### src/rtl/sik_mem_arbiter_if.sv
// sik_mem_arbiter_if: bundle between the two SIK threads, the arbiter and the
// single-port main memory.
//   Thread n side : reqN/weN/addrN/wdataN/haltN in, ackN/rdataN out
//   Memory side   : mem_en/mem_we/mem_addr/mem_wdata out, mem_rdata in
//   Status        : busy out
// slave  = arbiter view, master = threads + memory view.
interface sik_mem_arbiter_if #(
  parameter int AW = 16,
  parameter int DW = 16
);
  logic          req0, req1;
  logic          we0, we1;
  logic [AW-1:0] addr0, addr1;
  logic [DW-1:0] wdata0, wdata1;
  logic          halt0, halt1;
  logic          ack0, ack1;
  logic [DW-1:0] rdata0, rdata1;
  logic          mem_en, mem_we;
  logic [AW-1:0] mem_addr;
  logic [DW-1:0] mem_wdata;
  logic [DW-1:0] mem_rdata;
  logic          busy;

  modport slave (
    input  req0, req1, we0, we1, addr0, addr1, wdata0, wdata1, halt0, halt1, mem_rdata,
    output ack0, ack1, rdata0, rdata1, mem_en, mem_we, mem_addr, mem_wdata, busy
  );

  modport master (
    output req0, req1, we0, we1, addr0, addr1, wdata0, wdata1, halt0, halt1, mem_rdata,
    input  ack0, ack1, rdata0, rdata1, mem_en, mem_we, mem_addr, mem_wdata, busy
  );
endinterface

### src/rtl/sik_mem_arbiter.sv
// sik_mem_arbiter: round-robin arbiter letting SIK threads 0/1 share one
// single-port 64K x 16 memory. One transaction at a time:
//   IDLE -> ISSUE (mem_en pulse) -> WAIT (MEM_LAT cycles) -> RESP (ack pulse).
// Ports:
//   clk   : clock, all state on posedge
//   reset : asynchronous active-low reset
//   bus   : sik_mem_arbiter_if.slave (thread req/ack, memory port, busy)
// All outputs are registered; there is no combinational input->output path.
module sik_mem_arbiter #(
  parameter int AW      = 16,
  parameter int DW      = 16,
  parameter int MEM_LAT = 1    // 1..4
) (
  input logic              clk,
  input logic              reset,
  sik_mem_arbiter_if.slave bus
);

  localparam int NT = 2;

  typedef enum logic [1:0] {
    IDLE  = 2'd0,
    ISSUE = 2'd1,
    WAIT  = 2'd2,
    RESP  = 2'd3
  } state_t;

  state_t                  state_q;
  logic [NT-1:0]           req_w, halt_w, we_w, elig_w;
  logic [NT-1:0][AW-1:0]   addr_w;
  logic [NT-1:0][DW-1:0]   wdata_w;
  logic                    sel_d;
  logic                    gnt_q, last_q, we_q;
  logic [1:0]              cnt_q;
  logic [NT-1:0]           ack_q;
  logic [NT-1:0][DW-1:0]   rdata_q;
  logic                    mem_en_q, mem_we_q, busy_q;
  logic [AW-1:0]           mem_addr_q;
  logic [DW-1:0]           mem_wdata_q;

  assign req_w   = {bus.req1,   bus.req0};
  assign halt_w  = {bus.halt1,  bus.halt0};
  assign we_w    = {bus.we1,    bus.we0};
  assign addr_w  = {bus.addr1,  bus.addr0};
  assign wdata_w = {bus.wdata1, bus.wdata0};
  assign elig_w  = req_w & ~halt_w;

  // Lone requester wins outright; on a tie the thread not served last wins.
  always_comb begin
    sel_d = elig_w[1];
    if (&elig_w) sel_d = ~last_q;
  end

  always_ff @(posedge clk or negedge reset) begin
    if (!reset) begin
      state_q     <= IDLE;
      last_q      <= 1'b1;   // thread 0 wins the first tie
      gnt_q       <= 1'b0;
      we_q        <= 1'b0;
      cnt_q       <= '0;
      ack_q       <= '0;
      rdata_q     <= '0;
      mem_en_q    <= 1'b0;
      mem_we_q    <= 1'b0;
      mem_addr_q  <= '0;
      mem_wdata_q <= '0;
      busy_q      <= 1'b0;
    end else begin
      // Pulsed outputs default low; they are set for exactly one state.
      ack_q       <= '0;
      mem_en_q    <= 1'b0;
      mem_we_q    <= 1'b0;
      mem_addr_q  <= '0;
      mem_wdata_q <= '0;
      case (state_q)
        IDLE: begin
          if (|elig_w) begin
            // Request fields are captured here; later changes by the thread are ignored.
            gnt_q       <= sel_d;
            last_q      <= sel_d;
            we_q        <= we_w[sel_d];
            mem_en_q    <= 1'b1;
            mem_we_q    <= we_w[sel_d];
            mem_addr_q  <= addr_w[sel_d];
            mem_wdata_q <= wdata_w[sel_d];
            busy_q      <= 1'b1;
            state_q     <= ISSUE;
          end
        end
        ISSUE: begin
          // Stores wait too so every transaction has the same length.
          cnt_q   <= 2'(MEM_LAT - 1);
          state_q <= WAIT;
        end
        WAIT: begin
          if (cnt_q == 2'd0) begin
            ack_q[gnt_q] <= 1'b1;
            if (!we_q) rdata_q[gnt_q] <= bus.mem_rdata;
            state_q <= RESP;
          end else begin
            cnt_q <= cnt_q - 2'd1;
          end
        end
        RESP: begin
          busy_q  <= 1'b0;
          state_q <= IDLE;
        end
        default: state_q <= IDLE;
      endcase
    end
  end

  assign bus.ack0      = ack_q[0];
  assign bus.ack1      = ack_q[1];
  assign bus.rdata0    = rdata_q[0];
  assign bus.rdata1    = rdata_q[1];
  assign bus.mem_en    = mem_en_q;
  assign bus.mem_we    = mem_we_q;
  assign bus.mem_addr  = mem_addr_q;
  assign bus.mem_wdata = mem_wdata_q;
  assign bus.busy      = busy_q;

endmodule

### src/flat_wrapper.sv
// flat-port wrapper written by rule: the top's interface ports become plain ports
module sik_mem_arbiter_flat 
#(
  parameter int AW      = 16,
  parameter int DW      = 16,
  parameter int MEM_LAT = 1           
)
  (clk, reset, bus_req0, bus_req1, bus_we0, bus_we1, bus_addr0, bus_addr1, bus_wdata0, bus_wdata1, bus_halt0, bus_halt1, bus_mem_rdata, bus_ack0, bus_ack1, bus_rdata0, bus_rdata1, bus_mem_en, bus_mem_we, bus_mem_addr, bus_mem_wdata, bus_busy);
  sik_mem_arbiter_if #(.AW(AW), .DW(DW)) bus_i ();
  input logic clk;
  input logic reset;
  input wire logic [$bits(bus_i.req0)-1:0] bus_req0;
  input wire logic [$bits(bus_i.req1)-1:0] bus_req1;
  input wire logic [$bits(bus_i.we0)-1:0] bus_we0;
  input wire logic [$bits(bus_i.we1)-1:0] bus_we1;
  input wire logic [$bits(bus_i.addr0)-1:0] bus_addr0;
  input wire logic [$bits(bus_i.addr1)-1:0] bus_addr1;
  input wire logic [$bits(bus_i.wdata0)-1:0] bus_wdata0;
  input wire logic [$bits(bus_i.wdata1)-1:0] bus_wdata1;
  input wire logic [$bits(bus_i.halt0)-1:0] bus_halt0;
  input wire logic [$bits(bus_i.halt1)-1:0] bus_halt1;
  input wire logic [$bits(bus_i.mem_rdata)-1:0] bus_mem_rdata;
  output wire logic [$bits(bus_i.ack0)-1:0] bus_ack0;
  output wire logic [$bits(bus_i.ack1)-1:0] bus_ack1;
  output wire logic [$bits(bus_i.rdata0)-1:0] bus_rdata0;
  output wire logic [$bits(bus_i.rdata1)-1:0] bus_rdata1;
  output wire logic [$bits(bus_i.mem_en)-1:0] bus_mem_en;
  output wire logic [$bits(bus_i.mem_we)-1:0] bus_mem_we;
  output wire logic [$bits(bus_i.mem_addr)-1:0] bus_mem_addr;
  output wire logic [$bits(bus_i.mem_wdata)-1:0] bus_mem_wdata;
  output wire logic [$bits(bus_i.busy)-1:0] bus_busy;
  assign bus_i.req0 = bus_req0;
  assign bus_i.req1 = bus_req1;
  assign bus_i.we0 = bus_we0;
  assign bus_i.we1 = bus_we1;
  assign bus_i.addr0 = bus_addr0;
  assign bus_i.addr1 = bus_addr1;
  assign bus_i.wdata0 = bus_wdata0;
  assign bus_i.wdata1 = bus_wdata1;
  assign bus_i.halt0 = bus_halt0;
  assign bus_i.halt1 = bus_halt1;
  assign bus_i.mem_rdata = bus_mem_rdata;
  assign bus_ack0 = bus_i.ack0;
  assign bus_ack1 = bus_i.ack1;
  assign bus_rdata0 = bus_i.rdata0;
  assign bus_rdata1 = bus_i.rdata1;
  assign bus_mem_en = bus_i.mem_en;
  assign bus_mem_we = bus_i.mem_we;
  assign bus_mem_addr = bus_i.mem_addr;
  assign bus_mem_wdata = bus_i.mem_wdata;
  assign bus_busy = bus_i.busy;
  sik_mem_arbiter #(.AW(AW), .DW(DW), .MEM_LAT(MEM_LAT)) u_core (.clk(clk), .reset(reset), .bus(bus_i));
endmodule
### config.mk
export PLATFORM = ihp-sg13g2
export DESIGN_NAME = sik_mem_arbiter_flat
export DESIGN_NICKNAME = d
export VERILOG_FILES = /design/src/rtl/sik_mem_arbiter_if.sv /design/src/rtl/sik_mem_arbiter.sv /design/src/flat_wrapper.sv
export SDC_FILE = /design/constraint.sdc
export NUM_CORES = 1
export LEC_CHECK = 0
export CORE_MARGIN = 25
export CORE_UTILIZATION = 30
export CTS_BUF_LIST = sg13g2_buf_4 sg13g2_buf_8 sg13g2_buf_16
export DETAILED_ROUTE_END_ITERATION = 8
export DONT_BUFFER_PORTS = 1
export PLACE_DENSITY_LB_ADDON = 0.05
export SLEW_MARGIN = 40
export SYNTH_ARGS = -nofsm -noshare
export SYNTH_HDL_FRONTEND = slang
export SYNTH_SLANG_ARGS = --single-unit
### constraint.sdc
create_clock -name clk -period 1.6 [get_ports clk]
set_input_delay 0.24 -clock clk [delete_from_list [all_inputs] [get_ports clk]]
set_output_delay 0.24 -clock clk [all_outputs]
set_load 0.02 [all_outputs]
==> qor.txt, run 1 <==
pin count of the biggest net entering global routing = 77
IO buf count = 0
proportion of layout cells with a drive suffix above 1 = 0.0914
number of distinct library cells after synthesis = 23
slew margin rel. = 0.868
FILL cells = 997
drt pass-1 iters = 4
Cell Area, Synth = 5540 sq um
wire length on Metal2 = 7050 um
Worst VDD drop = 3.90 mV
final worst slack = 189 ps
Remaining DRCs = 0
Startpoint Class = flip-flop
min Tclk post-route = 1410 ps
post-synthesis compound-gate area fraction = 0.0708
Row Count = 35
final max-slew violation count = 0
hpwl dp = 10500 um
CP Class = flip-flop to flip-flop
post-route cell area = 7790 sq um
CTS tree = done
maximum fanout along the worst path = 8
Initial Util = 0.309
Synth top area share = 0.673
Tapcells = 0
Yosys warning count = 1
Placed Area = 5600 sq um
Die Y = 186 um
CP startpoint = u_core.state_q[1]$_DFFE_PN0P_
area delta synth->final = 40.8%
Routed Antenna Nets = 0
worst slew pin tran = 330 ps
Die ar. = 34500 sq um
Global Route Usage Sum = 0.0559
worst skew pair latency = 460 ps
H-tree depth = 4
antenna violations before repair = 0
failing checks = max-fanout violations
WP data arrival = 1740 ps
PwrDens = 935 nW/um^2
Pleak = 710 nW
final hold vios = 0
synthesized instance count = 255
# diodes = 0
fmax = 0.709 GHz
post-synthesis xor/xnor area fraction = 0.00262
origin of the critical flop-to-flop path = u_core.state_q[1]$_DFFE_PN0P_
RSZ-0062 raised after global routing = false
drt wl/cell = 38.4 um
simple-gate share of the synthesized area = 0.0888
Syn Nets = 343
clock sink total = 76
Metal4 wire len = 180 um
TNS Setup = 0 ps
worst path cell trace = nor2_2, buf_2, buf_1, nand3_1, o21ai_1, dlygate4sd3_1
sequential share of the synthesized area = 0.673
DRT Wirelength = 14300 um
buffer and inverter count on the worst path = 3
Final Cycle Share = 0.882
top-level I/O count = 157
crit path max-delay cell type = dlygate4sd3_1
main area contributors after synthesis = dfrbpq_1 67%, mux2_1 8.5%, o21ai_1 6.1%
HP Class = input port to async pin
violation count after the first detailed-route iteration = 76
vias in the first global route = 2362
largest family of logic cells by synthesized area = multiplexers
Vias = 2193
GPL Wtd Cong = 0.574
outcome = finished with violations
Die W = 186 um
mux contribution to synthesized area = 0.107
pre-CTS setup slack = 263 ps
GR Overflow Total = 0
# nets final = 458
Core ar. = 17900 sq um
Setup violations, final = 0
wire length on Metal3 = 7070 um
Avg Inst Size Synth = 21.7 sq um
top sig layer = Metal4
clock-pin slew on the worst setup and hold paths = 40 ps
Setup crit end kind = flip-flop
R2R setup slack = 190 ps
worst stage delay on the critical path = 390 ps
root buf cell = buf_4
CTS Buf Count = 17
Worst Skew = 13.5 ps
Synth area leader = dfrbpq_1
Max Cap Viol = 0
max-fanout violation count = 2
number of register bits inferred by synthesis = 76
CP delay by family, top = buffers and inverters
required time of the critical path = 1930 ps
end of the worst register-to-register path = u_core.bus.mem_addr[12]$_DFF_PN0_
Avg Vias per Cell = 5.90
clock buffer depth = 2
reg2reg path depth = 6
first-pass GRT wire length = 20000 um
[layout by cell type, fill, tap and decap left out, types with 3 or more instances in the layout]
| cell | synthesis | routed |
|---|---|---|
| dlygate4sd3_1 | 0 | 84 |
| dfrbpq_1 | 76 | 76 |
| inv_1 | 37 | 41 |
| o21ai_1 | 37 | 37 |
| nand3_1 | 33 | 33 |
| mux2_1 | 26 | 26 |
| buf_1 | 11 | 20 |
| buf_16 | 0 | 17 |
| mux2_2 | 6 | 6 |
| buf_2 | 2 | 5 |
| nor2_1 | 5 | 4 |
| nand2_1 | 4 | 4 |
| a21o_1 | 3 | 3 |
[cells in the mapped netlist (all sizes together)]
master   n
or3      1
a21oi    2
nor2     5
nand3b   2
nand3   33
mux2    32
xor2     1
nand4    1
inv     37
nor3     2
o21ai   37
nand2    4
a21o     3
and2     1
nor2b    2
dfrbpq  76
buf     14
nand2b   2
[power breakdown]
part	internal, mW	switching [mW]	total (mW)
logic	0.666	0.402	1.07
registers	3.44	0.624	4.06
clock network	1.53	0.625	2.16
total	5.63	1.65	7.29
[metrics by stage]
step	hold slack, ps	total power, mW	instances	utilization
6_report	49.4	7.29	372	0.435
5_1_grt	0.0627	7.62	372	0.435
4_1_cts	-85.1	7.35	370	0.431
3_5_place_dp	306	4.94	266	0.313
2_1_floorplan	277	4.62	255	-
3_3_place_gp	307	4.95	266	0.313
[what timing repair did]
item | in CTS | in global routing
setup endpoints to repair | 0 | 28
setup buffers | 0 | 0
hold endpoints to repair | 137 | 71
hold buffers | 83 | 2
gates resized for setup | 0 | 3
[routing by layer]
layer   vias up  GRT usage
Metal5        -          0
Metal4        0          0
Metal3       39     0.0947
Metal2     1010      0.133
Metal1     1144          -
[kinds of logic (layout without fill, tap and decap cells)]
| group | Yosys count | after routing |
|---|---|---|
| mux | 32 | 32 |
| simple gates | 53 | 53 |
| xor+xnor | 1 | 1 |
| compound gates | 42 | 42 |
| flops | 76 | 76 |
| buf+inv | 51 | 168 |
[flip-flops by register name, indices dropped and copies added (netlist names), 2 cells and up]
name	flops
u_core.bus.mem_addr	16
u_core.bus.mem_wdata	16
u_core.bus.rdata0	16
u_core.bus.rdata1	16
u_core.ack_q	2
u_core.cnt_q	2
u_core.state_q	2
[worst max-delay path by stage]
| stage | to | slack, ps | depth (start not counted) |
|---|---|---|---|
| final | u_core.bus.mem_addr[12]$_DFF_PN0_ | 190 | 6 |
| after detailed placement | u_core.bus.mem_addr[12]$_DFF_PN0_ | 260 | 5 |
| after CTS | u_core.bus.mem_addr[12]$_DFF_PN0_ | 20 | 6 |
| after global placement | u_core.bus.mem_addr[12]$_DFF_PN0_ | 270 | 5 |
| after global routing | u_core.bus.mem_addr[12]$_DFF_PN0_ | 9 | 6 |
| after floorplan | u_core.bus.rdata0[0]$_DFFE_PN0P_ | 450 | 5 |
[final cells by class]
type	instances	area, sq um	area share
multi-input cells	128	1500	0.192
clock buffers	17	740	0.0950
flip-flops and latches	76	3720	0.478
inverters	37	201	0.0258
repair buffers	110	1610	0.206
clock inverters	4	21.8	0.00279
(Power assumes the default switching activity.)
==> run 2: changes to the inputs <==
--- a/config.mk
+++ b/config.mk
@@ -5,6 +5,7 @@
 export SDC_FILE = /design/constraint.sdc
 export NUM_CORES = 1
 export LEC_CHECK = 0
+export ABC_AREA = 1
 export CORE_MARGIN = 25
 export CORE_UTILIZATION = 30
 export CTS_BUF_LIST = sg13g2_buf_4 sg13g2_buf_8 sg13g2_buf_16
==> run 2 against run 1 <==
  * The run still ends with max-fanout violations unresolved
  * Clock skew fell by 7.8 ps
  * Non-clock buffer count fell by 1
  * Final area rose by 3.5%
  * Die area rose by 3.0%
  * Register-to-register slack got worse by 50 ps
  * Count of clock-buffer cells in the layout did not move
  * Sequential power barely moved
  * Clock power barely moved
  * Worst setup slack got worse by 51 ps
  * Critical path type unchanged
==> qor.txt, run 2 <==
clock sink total = 76 (unchanged)
FILL cells = 1063 (+6.6%)
pre-CTS setup slack = 274 ps (+11.0 ps)
final hold vios = 0 (unchanged)
Remaining DRCs = 0 (unchanged)
sequential share of the synthesized area = 0.646 (-0.0269)
H-tree depth = 4 (unchanged)
PwrDens = 903 nW/um^2 (-3.4%)
required time of the critical path = 1940 ps (about the same)
Global Route Usage Sum = 0.0573 (+0.00140)
leading cell type in the layout, fill and taps excluded = nand2_1
hold endpoint = u_core.we_q$_DFFE_PN0P_
area delta synth->final = 39.8%
origin of the critical flop-to-flop path = u_core.state_q[1]$_DFFE_PN0P_
worst slew pin tran = 394 ps (+64.3 ps)
final worst slack = 138 ps (-50.8 ps)
Die ar. = 35600 sq um (+3.0%)
Syn Nets = 412 (+20%)
vias in the first global route = 2653 (+12%)
worst hold margin = 57.2 ps (+7.82 ps)
hpwl dp = 10900 um (+4.2%)
root buf cell = buf_4
Synth top area share = 0.646 (-0.0269)
IO buf count = 0 (unchanged)
Final Cycle Share = 0.913 (+0.0317)
final max-slew violation count = 0 (unchanged)
clock-pin slew on the worst setup and hold paths = 30 ps (about the same)
Worst Hold Depth = 3
Worst Skew = 5.77 ps (-7.78 ps)
failing checks = max-fanout violations
Worst VDD drop = 14.2 mV (+260%)
drt pass-1 iters = 4 (unchanged)
wire length on Metal3 = 7450 um (+5.5%)
RSZ-0062 raised after global routing = false
CP Class = flip-flop to flip-flop
R2R setup slack = 140 ps (-50 ps)
number of register bits inferred by synthesis = 76 (unchanged)
Die W = 189 um (+1.5%)
fmax = 0.684 GHz (-3.5%)
Tapcells = 0 (unchanged)
reg2reg path depth = 7 (+1)
Initial Util = 0.308 (-0.00153)
Routed Antenna Nets = 0 (unchanged)
commonest non-fill, non-tap cells in the layout = 95 x nand2_1, 86 x dlygate4sd3_1, 76 x dfrbpq_1, 46 x inv_1, 41 x nand2_2
WP data arrival = 1800 ps (+60 ps)
max-fanout violation count = 4 (+2)
GPL Wtd Cong = 0.587 (+2.3%)
Setup Buffers After CTS = 0 (unchanged)
first-pass GRT wire length = 21600 um (+8.0%)
clock buffer depth = 2 (unchanged)
min Tclk post-route = 1460 ps (+50.8 ps)
end of the worst register-to-register path = u_core.bus.mem_wdata[11]$_DFF_PN0_
worst skew pair latency = 460 ps (about the same)
Core ar. = 18700 sq um (+4.7%)
pin count of the biggest net entering global routing = 77 (unchanged)
Main synth FF type = dfrbpq_1
main area contributors after synthesis = dfrbpq_1 65%, nand2_1 12%, nand2_2 7.7%
drt wl/cell = 34.0 um (-12%)
wire length on Metal2 = 7430 um (+5.4%)
post-layout util = 0.430 (-0.00504)
register area = 3720 sq um (unchanged)
slew margin rel. = 0.843 (-0.0256)
number of distinct library cells after synthesis = 20 (-13%)
Setup crit end kind = flip-flop
Die Y = 189 um (+1.5%)
hold_sp = bus_req0
Avg Vias per Cell = 5.55 (-5.9%)
Row Count = 36 (+2.9%)
Yosys warning count = 1 (unchanged)
CTS Buf Count = 17 (unchanged)
Setup violations, final = 0 (unchanged)
Pleak = 748 nW (+5.3%)
multi-input logic area = 1680 sq um (+12%)
DRT Wirelength = 15000 um (+5.1%)
Metal4 wire len = 141 um (-22%)
# diodes = 0 (unchanged)
Max Cap Viol = 0 (unchanged)
proportion of layout cells with a drive suffix above 1 = 0.156 (+0.0647)
Cell Area, Synth = 5770 sq um (+4.2%)
GR Overflow Total = 0 (unchanged)
synthesized instance count = 324 (+27%)
Startpoint Class = flip-flop
outcome = finished with violations
violation count after the first detailed-route iteration = 94 (+24%)
top-count cell post-synth = nand2_1
maximum fanout along the worst path = 6 (-2)
commonest cells in the netlist = 95 x nand2_1, 76 x dfrbpq_1, 42 x inv_1, 41 x nand2_2, 33 x o21ai_1
HP Class = input port to flip-flop
Vias = 2453 (+12%)
antenna violations before repair = 0 (unchanged)
top-level I/O count = 157 (unchanged)
Synth area leader = dfrbpq_1
TNS Setup = 0 ps (unchanged)
Avg Inst Size Synth = 17.8 sq um (-18%)
CTS tree = done
# nets final = 528 (+15%)
[run 2: layout make-up]
class                   count  share of cell area
flip-flops and latches     76               0.462
multi-input cells         193               0.209
repair buffers            109               0.205
clock buffers              17              0.0918
inverters                  43              0.0297
clock inverters             4             0.00270
[run 2: routing by layer]
layer,track usage,up-vias,part of all wire
Metal1,-,1292,-
Metal2,0.133,1123,0.49
Metal3,0.0996,38,0.50
Metal4,0,0,0.0094
Metal5,0,-,0
[run 2: stage by stage]
stage | power, mW | area [sq um] | std cells
final | 7.28 | 8060 | 442
after global routing | 7.64 | 8060 | 442
after CTS | 7.35 | 7950 | 439
after detailed placement | 4.96 | 5800 | 333
after global placement | 4.96 | 5800 | 333
after floorplan | 4.62 | 5770 | 324
[run 2: how the worst max path moves through the flow]
| stage | start | endpoint | depth (start not counted) |
|---|---|---|---|
| 5_1_grt | u_core.state_q[1]$_DFFE_PN0P_ | u_core.bus.mem_wdata[8]$_DFF_PN0_ | 7 |
| 3_5_place_dp | u_core.state_q[1]$_DFFE_PN0P_ | u_core.bus.mem_addr[2]$_DFF_PN0_ | 7 |
| 3_3_place_gp | u_core.state_q[0]$_DFFE_PN0P_ | u_core.bus.mem_addr[2]$_DFF_PN0_ | 7 |
| 2_1_floorplan | u_core.state_q[1]$_DFFE_PN0P_ | u_core.bus.rdata0[0]$_DFFE_PN0P_ | 7 |
| 4_1_cts | u_core.state_q[1]$_DFFE_PN0P_ | u_core.bus.mem_addr[7]$_DFF_PN0_ | 8 |
| 6_report | u_core.state_q[1]$_DFFE_PN0P_ | u_core.bus.mem_wdata[11]$_DFF_PN0_ | 7 |
[run 2: worst max-delay path, stage by stage, from the launching register on]
cell	delay, ps
dfrbpq_1	220
nor2_2	110
inv_1	80
a21oi_2	140
nand2_2	140
buf_1	150
o21ai_1	120
dlygate4sd3_1	390
[run 2: what timing repair did]
action                     CTS  global route
setup endpoints to repair    0            14
resized for setup            0             2
hold buffers                85             3
hold endpoints to repair   143            38
[run 2: kinds of logic after synthesis]
family,count (synthesis),synth area share
AOI/OAI and AO/OA,39,0.0636
buffers and inverters,55,0.0632
DFF,76,0.646
and+or+nand+nor,154,0.228
[run 2: where the power goes]
group          total [mW]  switching (mW)  internal [mW]
logic                1.05           0.539          0.515
registers            4.07           0.615           3.45
clock network        2.16           0.624           1.53
==> run 3: changes to the inputs <==
--- a/config.mk
+++ b/config.mk
@@ -8,9 +8,10 @@
 export ABC_AREA = 1
 export CORE_MARGIN = 25
 export CORE_UTILIZATION = 30
-export CTS_BUF_LIST = sg13g2_buf_4 sg13g2_buf_8 sg13g2_buf_16
+export CTS_BUF_LIST = sg13g2_buf_4 sg13g2_buf_8
 export DETAILED_ROUTE_END_ITERATION = 8
 export DONT_BUFFER_PORTS = 1
+export GPL_ROUTABILITY_DRIVEN = 0
 export PLACE_DENSITY_LB_ADDON = 0.05
 export SLEW_MARGIN = 40
 export SYNTH_ARGS = -nofsm -noshare
==> run 3 against run 2 <==
  * Sequential power about the same
  * Non-clock buffer count decreased by 22
  * Final area decreased by 9.5%
  * Critical path depth increased by 1
  * Global-route usage decreased by 0.14 points
  * Combinational power decreased by 9.7%
  * The flow still finishes with violations (max-fanout violations)
  * Register-to-register slack about the same
  * Largest cell class unchanged
  * Cell count decreased by 5.0%
  * Largest power group unchanged
  * Clock skew decreased by 2.9 ps
==> qor.txt, run 3 (synthesis gave the netlist of run 2 again) <==
worst skew pair latency = 340 ps (-120 ps)
Worst Skew = 2.86 ps (-2.91 ps)
Overall Power = 6.29 mW (-14%)
CTS Buf Count = 17 (unchanged)
Die ar. = 35600 sq um (unchanged)
first-pass GRT wire length = 20900 um (-3.0%)
Initial Util = 0.308 (unchanged)
Setup crit end kind = flip-flop
TNS Setup = 0 ps (unchanged)
Routed Antenna Nets = 0 (unchanged)
Metal4 wire len = 53 um (-62%)
Worst VDD drop = 11.9 mV (-16%)
top-level I/O count = 157 (unchanged)
Clk pwr share = 0.201 (-0.095)
hpwl dp = 10900 um (unchanged)
clock-pin slew on the worst setup and hold paths = 30 ps (about the same)
Tapcells = 0 (unchanged)
fmax = 0.685 GHz (about the same)
CP Class = flip-flop to flip-flop
Die W = 189 um (unchanged)
# nets final = 506 (-4.2%)
final worst slack = 139 ps (+0.619 ps)
commonest non-fill, non-tap cells in the layout = 95 x nand2_1, 76 x dfrbpq_1, 66 x dlygate4sd3_1, 46 x inv_1, 41 x nand2_2
clock buffer depth = 2 (unchanged)
slew margin rel. = 0.886 (+0.0436)
GR Overflow Total = 0 (unchanged)
CTS tree = done
drt wl/cell = 34.9 um (+2.6%)
RSZ-0062 raised after global routing = false
Setup violations, final = 0 (unchanged)
required time of the critical path = 1820 ps (-120 ps)
area delta synth->final = 26.6%
Avg Vias per Cell = 5.51 (-0.64%)
Int Pwr = 4.66 mW (-15%)
Worst Setup EP = u_core.bus.mem_addr[7]$_DFF_PN0_
Global Route Usage Sum = 0.0559 (-0.00136)
wire length on Metal2 = 7330 um (-1.4%)
failing checks = max-fanout violations
outcome = finished with violations
maximum fanout along the worst path = 8 (+2)
DRT Wirelength = 14600 um (-2.5%)
H-tree depth = 4 (unchanged)
Combinational Power Share = 0.151 (+0.006)
Pleak = 774 nW (+3.4%)
PwrDens = 861 nW/um^2 (-4.6%)
switching share of total power = 0.259 (+0.0145)
WP data arrival = 1680 ps (-120 ps)
Startpoint Class = flip-flop
FILL cells = 1125 (+5.8%)
root buf cell = buf_4
pin count of the biggest net entering global routing = 77 (unchanged)
Core ar. = 18700 sq um (unchanged)
pre-CTS setup slack = 274 ps (unchanged)
# diodes = 0 (unchanged)
final max-slew violation count = 0 (unchanged)
Die Y = 189 um (unchanged)
origin of the critical flop-to-flop path = u_core.state_q[1]$_DFFE_PN0P_
wire length on Metal3 = 7260 um (-2.5%)
violation count after the first detailed-route iteration = 114 (+21%)
Max Cap Viol = 0 (unchanged)
Setup Buffers After CTS = 0 (unchanged)
vias in the first global route = 2521 (-5.0%)
HP Class = input port to async pin
switching power = 1.63 mW (-8.5%)
clock sink total = 76 (unchanged)
Row Count = 36 (unchanged)
proportion of layout cells with a drive suffix above 1 = 0.160 (+0.00342)
antenna violations before repair = 0 (unchanged)
Flop pwr share = 0.648 (+0.089)
R2R setup slack = 140 ps (about the same)
leading cell type in the layout, fill and taps excluded = nand2_1
worst slew pin tran = 285 ps (-109 ps)
final hold vios = 0 (unchanged)
min Tclk post-route = 1460 ps (-0.619 ps)
CP startpoint = u_core.state_q[1]$_DFFE_PN0P_
drt pass-1 iters = 4 (unchanged)
reg2reg path depth = 8 (+1)
Final Cycle Share = 0.913 (about the same)
end of the worst register-to-register path = u_core.bus.mem_addr[7]$_DFF_PN0_
Remaining DRCs = 0 (unchanged)
max-fanout violation count = 1 (-3)
Vias = 2316 (-5.6%)
IO buf count = 0 (unchanged)
[run 3: changes by cell type in the layout (fill, tap and decap cells not counted), sizes merged]
cell and delta:
buf -2, dlygate4sd3 -20
[run 3: worst max-delay path, cell delays in order, from the launching register on]
cell           delay [ps]
dfrbpq_1              210
nor2_2                110
inv_1                  80
nor2_2                140
buf_1                 160
buf_2                 150
nand2_1                60
o21ai_1                40
dlygate4sd3_1         390
[run 3: per-stage QoR]
step,std cells,hold WS (ps),area (sq um),utilization
after floorplan,324,270,5770,-
after global placement,333,299,5800,0.309
after detailed placement,333,296,5800,0.309
after CTS,411,0.878,7150,0.381
after global routing,420,2.50,7300,0.389
final,420,5.60,7300,0.389
[run 3: worst min path at each step]
stage	slack (ps)	depth (start not counted)	start	end
4_1_cts	0.9	2	bus_mem_rdata[4]	u_core.bus.rdata0[4]$_DFFE_PN0P_
6_report	6	0	reset	u_core.bus.mem_wdata[1]$_DFF_PN0_
2_1_floorplan	270	2	u_core.cnt_q[1]$_DFFE_PN0P_	u_core.cnt_q[1]$_DFFE_PN0P_
5_1_grt	3	0	reset	u_core.bus.mem_wdata[1]$_DFF_PN0_
3_3_place_gp	300	2	u_core.cnt_q[1]$_DFFE_PN0P_	u_core.cnt_q[1]$_DFFE_PN0P_
3_5_place_dp	300	2	u_core.cnt_q[1]$_DFFE_PN0P_	u_core.cnt_q[1]$_DFFE_PN0P_
[run 3: timing repair]
item / 4_1_cts / 5_1_grt
hold endpoints to repair: 57 / 9
gates resized for setup: 0 / 2
setup endpoints to repair: 0 / 7
hold buffers: 57 / 9
[run 3: final cells by class]
type	count	area, sq um	area share
clock buffer	17	392	0.0537
timing repair buffer	87	1240	0.170
sequential	76	3720	0.510
multi-input combinational	193	1680	0.230
inverter	43	240	0.0328
clock inverter	4	21.8	0.00298
[run 3: routing by layer]
layer / GRT usage / vias to the layer above / part of all wire
Metal5: 0 / - / 0
Metal1: - / 1247 / -
Metal4: 0 / 0 / 0.0036
Metal3: 0.0983 / 18 / 0.50
Metal2: 0.128 / 1051 / 0.50
[run 3: power by group through the flow]
| stage | clock (mW) | sequential, mW | combinational, mW |
|---|---|---|---|
| detailed placement | 0 | 4.13 | 0.832 |
| CTS | 1.30 | 4.11 | 0.948 |
| global route | 1.38 | 4.15 | 1.09 |
| finish | 1.26 | 4.07 | 0.948 |
| floorplan | 0 | 3.95 | 0.669 |
| global placement | 0 | 4.14 | 0.820 |
